$ cat config.mk
export PLATFORM = asap7
export DESIGN_NAME = imem_arbiter
export DESIGN_NICKNAME = d
export VERILOG_FILES = /design/src/rtl/imem_arbiter.sv
export SDC_FILE = /design/constraint.sdc
export NUM_CORES = 1
export LEC_CHECK = 0
export ABC_AREA = 1
export BUFFER_PORTS_ARGS = -buffer_cell BUFx4_ASAP7_75t_R
export CORE_MARGIN = 1
export CORE_UTILIZATION = 35
export CORNER = TC
export DETAILED_ROUTE_END_ITERATION = 7
export GPL_ROUTABILITY_DRIVEN = 1
export PLACE_DENSITY = 0.75
export SYNTH_ARGS = -nofsm -noshare
export SYNTH_HDL_FRONTEND = slang
export SYNTH_SLANG_ARGS = --single-unit
$ cat constraint.sdc
# times in ps, capacitances in fF
create_clock -name clk -period 360 [get_ports clk]
set_clock_uncertainty 15 [all_clocks]
set_input_delay 72 -clock clk [delete_from_list [all_inputs] [get_ports clk]]
set_output_delay 72 -clock clk [all_outputs]
set_load 0.5 [all_outputs]
$ cat src/rtl/imem_arbiter.sv
// imem_arbiter: owns the single-port synchronous instruction memory and
// shares it between the fetch stage (read-only) and the program loader
// (read/write). Fetch is held stalled in BOOT until the loader signals the
// image is complete. In RUN, fetch has per-cycle priority, and a starvation
// counter forces one loader cycle (FORCE) after STARVE_MAX denied cycles.
//
// Handshake: a requester holds req (and its address/data) while stalled.
// An access happens in the cycle its grant is high (fetch: fetch_req &
// ~fetch_stall, loader: ld_grant). Read data returns exactly one cycle
// later as a single-cycle valid pulse; there is no backpressure on returns.
module imem_arbiter #(
  parameter int ADDR_W     = 16,
  parameter int DATA_W     = 16,
  parameter int STARVE_MAX = 8
) (
  input  logic              clk,
  input  logic              rst_n,
  input  logic              fetch_req,
  input  logic [ADDR_W-1:0] fetch_addr,
  output logic              fetch_stall,
  output logic [DATA_W-1:0] fetch_inst,
  output logic              fetch_valid,
  input  logic              ld_req,
  input  logic              ld_we,
  input  logic [ADDR_W-1:0] ld_addr,
  input  logic [DATA_W-1:0] ld_wdata,
  input  logic              ld_done,
  output logic              ld_grant,
  output logic [DATA_W-1:0] ld_rdata,
  output logic              ld_rvalid,
  output logic              boot_done,
  output logic [ADDR_W-1:0] mem_addr,
  output logic              mem_wren,
  output logic [DATA_W-1:0] mem_data,
  input  logic [DATA_W-1:0] mem_q,
  output logic [1:0]        dbg_state
);

  localparam logic [1:0] ST_BOOT  = 2'd0;
  localparam logic [1:0] ST_RUN   = 2'd1;
  localparam logic [1:0] ST_FORCE = 2'd2;

  localparam logic [1:0] TAG_NONE  = 2'd0;
  localparam logic [1:0] TAG_FETCH = 2'd1;
  localparam logic [1:0] TAG_LOAD  = 2'd2;

  localparam logic [7:0] STARVE_LIM = 8'(STARVE_MAX);

  logic [1:0] state;
  logic [1:0] state_nxt;
  logic [7:0] starve_cnt;
  logic [7:0] starve_nxt;
  logic [1:0] tag;
  logic [1:0] tag_nxt;
  logic       fetch_gnt;
  logic       ld_gnt;

  // Per-cycle arbitration, starvation counting and next-state selection.
  always_comb begin
    fetch_gnt  = 1'b0;
    ld_gnt     = 1'b0;
    state_nxt  = state;
    starve_nxt = starve_cnt;
    case (state)
      ST_BOOT: begin
        ld_gnt     = ld_req;
        starve_nxt = 8'd0;
        if (ld_done) state_nxt = ST_RUN;
      end
      ST_RUN: begin
        fetch_gnt = fetch_req;
        ld_gnt    = ld_req & ~fetch_req;
        if (ld_gnt) begin
          starve_nxt = 8'd0;
        end else if (ld_req) begin
          starve_nxt = starve_cnt + 8'd1;
          // Counter clears in FORCE, so it can never pass the limit and wrap.
          if (starve_nxt >= STARVE_LIM) state_nxt = ST_FORCE;
        end
      end
      ST_FORCE: begin
        ld_gnt     = ld_req;
        starve_nxt = 8'd0;
        state_nxt  = ST_RUN;
      end
      default: begin
        state_nxt  = ST_BOOT;
        starve_nxt = 8'd0;
      end
    endcase
  end

  // The read-owner tag follows whichever read was granted this cycle.
  always_comb begin
    tag_nxt = TAG_NONE;
    if (fetch_gnt)            tag_nxt = TAG_FETCH;
    else if (ld_gnt && !ld_we) tag_nxt = TAG_LOAD;
  end

  // State, counter, read-owner tag and boot flag registers.
  always_ff @(posedge clk or negedge rst_n) begin
    if (!rst_n) begin
      state      <= ST_BOOT;
      starve_cnt <= 8'd0;
      tag        <= TAG_NONE;
      boot_done  <= 1'b0;
    end else begin
      state      <= state_nxt;
      starve_cnt <= starve_nxt;
      tag        <= tag_nxt;
      if (state == ST_BOOT && ld_done) boot_done <= 1'b1;
    end
  end

  // Memory port: the granted requester drives the address; only loader writes.
  always_comb begin
    mem_addr = fetch_gnt ? fetch_addr : ld_addr;
    mem_wren = ld_gnt & ld_we;
    mem_data = ld_wdata;
  end

  // Requester-facing outputs; read data is steered by last cycle's tag.
  always_comb begin
    fetch_stall = (state == ST_BOOT) | (fetch_req & ~fetch_gnt);
    ld_grant    = ld_gnt;
    fetch_valid = (tag == TAG_FETCH);
    ld_rvalid   = (tag == TAG_LOAD);
    fetch_inst  = fetch_valid ? mem_q : '0;
    ld_rdata    = ld_rvalid ? mem_q : '0;
    dbg_state   = state;
  end

endmodule

# ---- Word-level counts from Yosys, hierarchy flattened
# Cells that the tools add are included.
dict set report totals {
  register_bits 13
  in_bits 70
  output_inout_bits 72
  word_cells 42
}
dict set report op_classes {
  addsub 1
  magnitude_cmp 1
  n_eq_ne 9
  n_mux 15
  bitwise 6
  reduce_logical 6
}
# operator n
set op_table {}
lappend op_table {{2-to-1 mux 16 bit} 3}
lappend op_table {{2-to-1 mux 8 bit} 3}
lappend op_table {{2-to-1 mux 2 bit} 6}
lappend op_table {{adder 8 x 1 -> 8 bit, second input constant} 1}
lappend op_table {{greater-or-equal comparator 8 x 4 -> 1 bit, second input constant} 1}
lappend op_table {{inequality test 2 bit, second input constant} 4}
lappend op_table {{case mux 2 bit (3 select lines)} 1}
lappend op_table {{== test 2 x 1 -> 1 bit, second input constant} 2}
lappend op_table {{== test 2 bit, second input constant} 2}
lappend op_table {{AND reduction 4 bit} 1}
lappend op_table {{bitwise AND 1 bit} 3}
lappend op_table {{inequality test 3 bit, second input constant} 1}
lappend op_table {{logical AND 1 bit} 2}
lappend op_table {{zero test 2 bit} 1}
lappend op_table {{NOT 1 bit} 2}
lappend op_table {{case mux 1 bit (2 select lines)} 1}
lappend op_table {{OR reduction 2 bit} 1}
lappend op_table {{zero test 1 bit} 1}
lappend op_table {{2-to-1 mux 1 bit} 1}
lappend op_table {{OR 1 bit} 1}

# ---- Logic depth before layout (Yosys ltp)
# Gate-level depths: netlist of the first run.
dict set report logic_depth {
  word_depth 6
  ltp_mapped 8
  mapped_depth_nobuf 8
}

# ---- Worst setup path before layout of the first run
# Ideal clock, no wire load.
dict set report synth_path {
  path_kind {register to output}
  from {register state[0], in the netlist dbg_state[0]}
  to {output mem_addr[10]}
  t_arrival_ps 204.3
  t_required_ps 273.0
  slack_ps 68.7
  stages_incl_launch_ff 7
  n_path_buf 2
  path_cell_list {DFFASRHQNx1 -> INVx3 -> AND3x1 -> BUFx3 -> INVx3 -> BUFx3 -> AO21x1}
}
dict set report synth_via {
  elab_chain_cells 3
}
# element line
set synth_lines {}
lappend synth_lines {{start: declaration} 49} ;# logic [1:0] state;
lappend synth_lines {{start signal: assignment} 108} ;# state <= state_nxt;
lappend synth_lines {{== test 2 x 1 -> 1 bit} 64} ;# case (state)
lappend synth_lines {{2-to-1 mux 1 bit} 64}
lappend synth_lines {{named net fetch_gnt} 55} ;# logic fetch_gnt;
lappend synth_lines {{2-to-1 mux 16 bit} 117} ;# mem_addr = fetch_gnt ? fetch_addr : ld_addr;
lappend synth_lines {{end: declaration} 32} ;# output logic [ADDR_W-1:0] mem_addr,
# The timed path passes the listed nets, and every way through them passes these cells.

# ---- Worst setup path in the final report of the first run
dict set report layout_path {
  from {register state[1], in the netlist dbg_state[1]}
  to {output mem_wren}
}
dict set report layout_via {
  elab_chain_cells 4
  word_cells_on_any_way 6
  classes_between {eq/ne (2); mux (1); bitwise (1); reduce/logical (2)}
}
# element line
set layout_lines {}
lappend layout_lines {{== test 2 bit or zero test 2 bit (tied branches)} 64}
lappend layout_lines {{OR reduction 2 bit (no line)} n/a}
lappend layout_lines {{case mux 1 bit (2 select lines) *} 64}
lappend layout_lines {{bitwise AND 1 bit *} 118} ;# mem_wren = ld_gnt & ld_we;
lappend layout_lines {{end: declaration} 33} ;# output logic mem_wren,
# Every way passes the cells marked *; elsewhere a longest branch is shown, timed or not.

==> results of run 1 <==
## worst max-delay path: cells and delay by family (launching register included)
family | cells | cell delay [ps]
compound gates | 1 | 14
buf+inv | 3 | 52
flops | 1 | 72
simple gates | 3 | 81
## how the worst min path moves through the flow
stage / from / to / slack, ps / cells past startpoint
after global routing: rst_n / dbg_state[0]$_DFFE_PN0P_ / 11 / 1
after global placement: boot_done$_DFFE_PN0P_ / boot_done$_DFFE_PN0P_ / 54 / 2
after CTS: rst_n / dbg_state[0]$_DFFE_PN0P_ / 13 / 1
final: rst_n / starve_cnt[6]$_DFFE_PN0P_ / 12 / 1
after detailed placement: boot_done$_DFFE_PN0P_ / boot_done$_DFFE_PN0P_ / 56 / 2
after floorplan: rst_n / boot_done$_DFFE_PN0P_ / 36 / 0
## layout by cell type, fill, tap and decap left out, types with 4 or more instances in the layout
cell / n
BUFx4: 109
AND3x1: 51
AO21x1: 19
INVx1: 16
DFFASRHQNx1: 13
TIEHIx1: 13
NOR2x1: 8
NAND2x1: 6
OAI21x1: 5
AO32x1: 5
AND2x2: 4
BUFx2: 4
## registers in the layout, indices dropped and copies added (netlist names)
name        count
starve_cnt      8
dbg_state       2
tag             2
boot_done       1
## through the flow
stage	instances	utilization, %	total power [W]
4_1_cts	332	58.03	0.0003135
5_1_grt	333	58.25	0.0003281
3_3_place_gp	327	57.22	0.0002837
6_report	333	58.25	0.0003143
3_5_place_dp	327	57.22	0.0002840
2_1_floorplan	189	-	0.0001928
## cell type report
cell class | count | area, µm² | area share, %
Timing Repair Buffer | 114 | 11.65 | 37.35
Multi-Input combinational cell | 115 | 11.20 | 35.90
Sequential cell | 13 | 4.928 | 15.80
Tap cell | 54 | 1.575 | 5.049
Inverter | 20 | 0.9769 | 3.132
Tie cell | 13 | 0.5686 | 1.823
Clock buffer | 4 | 0.2916 | 0.9350
## power by group
| part | internal, W | switching, W |
|---|---|---|
| sequential | 0.0000431 | 0.00000770 |
| clock | 0.0000113 | 0.0000136 |
| combinational | 0.000135 | 0.000104 |
## per-layer routing
layer / global-route usage (%) / share of wire (%) / wire length [µm]
M7: 0 / 0 / 0
M6: 0.3010 / 0 / 0
M5: 2.337 / 6.1 / 33
M4: 5.123 / 18 / 97
M3: 12.51 / 40 / 217
M2: 16.20 / 36 / 193
## repair_timing
action	CTS	global route
setup buffers	1	1
setup endpoints to repair	16	17
pin swaps	0	0
gates resized for setup	0	1
## kinds of logic (layout without fill, tap and decap cells)
| logic type | after synthesis | in the layout | share of synthesized area (%) |
|---|---|---|---|
| simple gates | 78 | 78 | 37.53 |
| buf+inv | 48 | 138 | 15.92 |
| compound gates | 34 | 34 | 18.12 |
| flops | 13 | 13 | 25.63 |
| xor+xnor | 3 | 3 | 2.578 |
| other cells | 1 | 13 | 0.2274 |
==> reports/metrics.cfg, run 1 <==
[grt]
grt_pass1_vias=1819
grt_start_max_net_pins=21
grt_pass1_wl_um=853
grt_usage_pct=7.365
grt-ovfl-total=0

[clock_network]
cts_buffer_depth=2
h-tree-depth=1
clock_latency_ps=41
cts_inserted_buffers=3
cts_tree=done
clk_pin_slew_ps=24
postCtsHoldBufs=0
clkSinkCount=13
cts-root-buf=BUFx2

[worst_setup_path]
critical-path-max-stage-delay_ps=72
crit-reg2reg-launch=starve_cnt[0]$_DFFE_PN0P_
critPathArrivalTime_ps=262
cp.required_ps=273
cp-start-kind=flop
cp_slowest_cell=DFFASRHQNx1
rr_worst_depth=8
reg2reg_to=dbg_state[0]$_DFFE_PN0P_
crit_type=reg -> out
end_kind=primary output
crit_path_max_fanout=6
path_cells=INVx3 > NOR2x2 > INVx2 > OR3x1 > OAI21x1 > AND2x2 > BUFx4
critPathLaunch=dbg_state[1]$_DFFE_PN0P_
rrSetupSlack_ps=93
cp-endpoint=mem_wren

[logic_synthesis]
synth_area_per_cell_um2=0.1086
syn_inst=177
synthFlopType=DFFASRHQNx1
yosys.area.top_type=DFFASRHQNx1
synth_common_cells=AND3x1, BUFx2, AO21x1
synthArstFlopShare_pct=100.0
synth-seq-area-share_pct=25.63
yosys-top-cells-area=DFFASRHQNx1, AND3x1, BUFx2, AO21x1, INVx1
synth_top_area_share_pct=25.63
ys_ff_latch=13
yosys_warnings=1
synthesis.area_um2=19.23
yosysMostFrequentCell=AND3x1
synth.distinct_cells=25

[floorplan]
start_util_pct=35.92
die_w_um=9.412
die_h_um=9.412
pin_count=142
dieArea_um2=88.59
num_rows=27
coreArea_um2=53.54

[place]
dp_slack_ps=45.91
place_area_um2=30.63
io_buffer_count=109
hpwl_um=461.7
place_congestion=0.5395

[route]
routed_via_density=5.775
postRouteWirelength_um=541
wl_per_cell_um=1.625
vias=1923
postRouteAntennaNets=0
drc=0
drt_first_pass_iters=2
dr.first_iter.drc_count=38

[run]
maxCapViolCount=0

[cells_and_area]
drive_gt1_share_pct=48.03
diodes=0
design_area_um2=31.19
area_growth_pct=62.17
fin_nets=350
nFillCells=299

[sta]
hold_violations=0
slew_headroom_pct=62.94
fin_crit_ps=349.3
timing.final.ws_setup_ps=10.72
tightest_slew_ps=118.6
rsz0062_at_grt=false
min_period_over_period_pct=97.02
max_freq_mhz=2863
setup_tns_ps=0
slew_viol_final=0
holdWs_ps=12.48
finalSetupViolCount=0

[power]
peakVddDrop_mv=2.926
p_leak_nw=29.40
power_density_nw_per_um2=10080

[outcome]
outcome=completed

[worst_hold_path]
hp-class=in -> async

Power figures use the tool's default switching activity.
==> run 2, diff against run 1 <==
Settings changed: PLACE_DENSITY 0.75 to 0.82, SLEW_MARGIN from default to 20.
==> reports/metrics.cfg, run 2 (synthesis results as in run 1) <==
[worst_setup_path]
critical-path-max-stage-delay_ps=63  ; was 72 ps
rrSetupSlack_ps=95  ; was 93 ps
crit_type=reg -> out  ; unchanged
end_kind=primary output  ; unchanged
cp-start-kind=flop  ; unchanged
crit_path_max_fanout=16  ; was 6
crit_top_cell=INVx3
crit_family=buffers and inverters  ; was simple AND/OR/NAND/NOR gates
cp.required_ps=273  ; about the same
cp_slowest_cell=DFFASRHQNx1  ; unchanged
critPathArrivalTime_ps=263  ; was 262 ps
cp_num_buf_inv=4  ; was 3
path_cells=BUFx6f > INVx3 > AND3x1 > INVx3 > AO21x1 > BUFx4  ; was INVx3 > NOR2x2 > INVx2 > OR3x1 > OAI21x1 > AND2x2 > BUFx4

[route]
m3_length_um=234  ; was 217 µm
wl_per_cell_um=1.638  ; was 1.625 µm
postRouteAntennaNets=0  ; unchanged
routed_via_density=5.766  ; was 5.775
drc=0  ; unchanged
dr.first_iter.drc_count=35  ; was 38
wl_m2_um=186  ; was 193 µm
postRouteWirelength_um=547  ; was 541 µm
vias=1926  ; was 1,923
drt_first_pass_iters=3  ; was 2
wl_m4_um=83  ; was 97 µm

[sta]
holdWs_ps=10.69  ; was 12.48 ps
slew_headroom_pct=62.20  ; was 62.94%
slew_viol_final=0  ; unchanged
fin_crit_ps=349.8  ; was 349.3 ps
setup_tns_ps=0  ; unchanged
min_period_over_period_pct=97.17  ; was 97.02%
finalSetupViolCount=0  ; unchanged
rsz0062_at_grt=false  ; unchanged
hold_violations=0  ; unchanged
tightest_slew_ps=121.0  ; was 118.6 ps
max_freq_mhz=2859  ; was 2863 MHz

[cells_and_area]
largest_register=starve_cnt  ; unchanged
fin_nets=351  ; was 350
ff_latch_area_um2=4.928  ; unchanged
multi_input_area_um2=11.20  ; unchanged
mostFrequentLayoutCells=BUFx4, AND3x1, AO21x1  ; unchanged
layout_commonest_cell=BUFx4  ; unchanged
largest_register_ffs=8  ; unchanged
area_growth_pct=62.62  ; was 62.17%
nFillCells=316  ; was 299
drive_gt1_share_pct=48.21  ; was 48.03%
diodes=0  ; unchanged

[clock_network]
postCtsHoldBufs=0  ; unchanged
cts-root-buf=BUFx2  ; unchanged
clock_latency_ps=43  ; was 41 ps
clk_pin_slew_ps=26  ; was 24 ps
cts_tree=done  ; unchanged
cts_buffer_depth=2  ; unchanged
cts_inserted_buffers=3  ; unchanged
h-tree-depth=1  ; unchanged
clkSinkCount=13  ; unchanged

[grt]
grt_start_max_net_pins=21  ; unchanged
grt_usage_pct=7.386  ; was 7.365%
grt-ovfl-total=0  ; unchanged
grt_pass1_wl_um=866  ; was 853 µm
grt_pass1_vias=1946  ; was 1,819

[worst_hold_path]
hp-class=in -> async  ; unchanged

[floorplan]
pin_count=142  ; unchanged
dieArea_um2=88.59  ; unchanged
die_w_um=9.412  ; unchanged
die_h_um=9.412  ; unchanged
start_util_pct=35.92  ; unchanged
coreArea_um2=53.54  ; unchanged
num_rows=27  ; unchanged

[power]
power_density_nw_per_um2=10210  ; was 10,080 nW/µm²
p_leak_nw=29.45  ; was 29.40 nW
p_total_w=0.0003192  ; was 0.0003143 W
peakVddDrop_mv=2.866  ; was 2.926 mV

[outcome]
outcome=completed  ; unchanged

[place]
io_buffer_count=109  ; unchanged
place_congestion=0.5266  ; was 0.5395
hpwl_um=464.7  ; was 461.7 µm

[run]
maxCapViolCount=0  ; unchanged

[run 2: worst paths after layout]
path,start,end,cells after the start
setup / recovery,dbg_state[0]$_DFFE_PN0P_,mem_addr[0],6
hold / removal,rst_n,dbg_state[0]$_DFFE_PN0P_,1
setup reg to reg,starve_cnt[0]$_DFFE_PN0P_,dbg_state[0]$_DFFE_PN0P_,8
hold reg to reg,boot_done$_DFFE_PN0P_,boot_done$_DFFE_PN0P_,2
max in group asynchronous,rst_n,starve_cnt[1]$_DFFE_PN0P_,1
min in group clk,ld_done,boot_done$_DFFE_PN0P_,2
[run 2: per-layer routing]
| layer | GRT usage [%] | share of wire, % | vias up |
|---|---|---|---|
| M7 | 0 | 0 | - |
| M6 | 0.3762 | 0.18 | 0 |
| M5 | 2.726 | 7.3 | 10 |
| M4 | 5.077 | 15 | 72 |
| M3 | 13.77 | 43 | 142 |
| M2 | 14.49 | 34 | 928 |
| M1 | - | - | 774 |
[run 2: cell type report]
| cell class | instances | area share (%) |
|---|---|---|
| Sequential cell | 13 | 15.76 |
| Tap cell | 54 | 5.035 |
| Clock buffer | 4 | 0.9324 |
| Timing Repair Buffer | 115 | 37.53 |
| Multi-Input combinational cell | 115 | 35.80 |
| Tie cell | 13 | 1.818 |
| Inverter | 20 | 3.124 |
[run 2: power by group]
group | total, W | leakage [nW] | switching [W] | internal [W]
clock network | 0.0000258 | 0.273 | 0.0000145 | 0.0000113
registers | 0.0000514 | 2.01 | 0.00000826 | 0.0000431
logic | 0.000242 | 27.2 | 0.000104 | 0.000138
total | 0.000319 | 29.4 | 0.000127 | 0.000193
[run 2: what timing repair did]
item                       4_1_cts  5_1_grt
pin swaps                        0        1
setup endpoints to repair       16       17
setup buffers                    1        2
resized for setup                0        1
[run 2: per-stage QoR]
stage	instances	instance area (µm²)	setup WS, ps	util (%)
after floorplan	189	19.76	68.66	-
after global placement	327	30.63	48.38	57.22
after detailed placement	327	30.63	45.33	57.22
after CTS	332	31.07	3.220	58.03
after global routing	334	31.27	0.8759	58.41
final	334	31.27	10.19	58.41
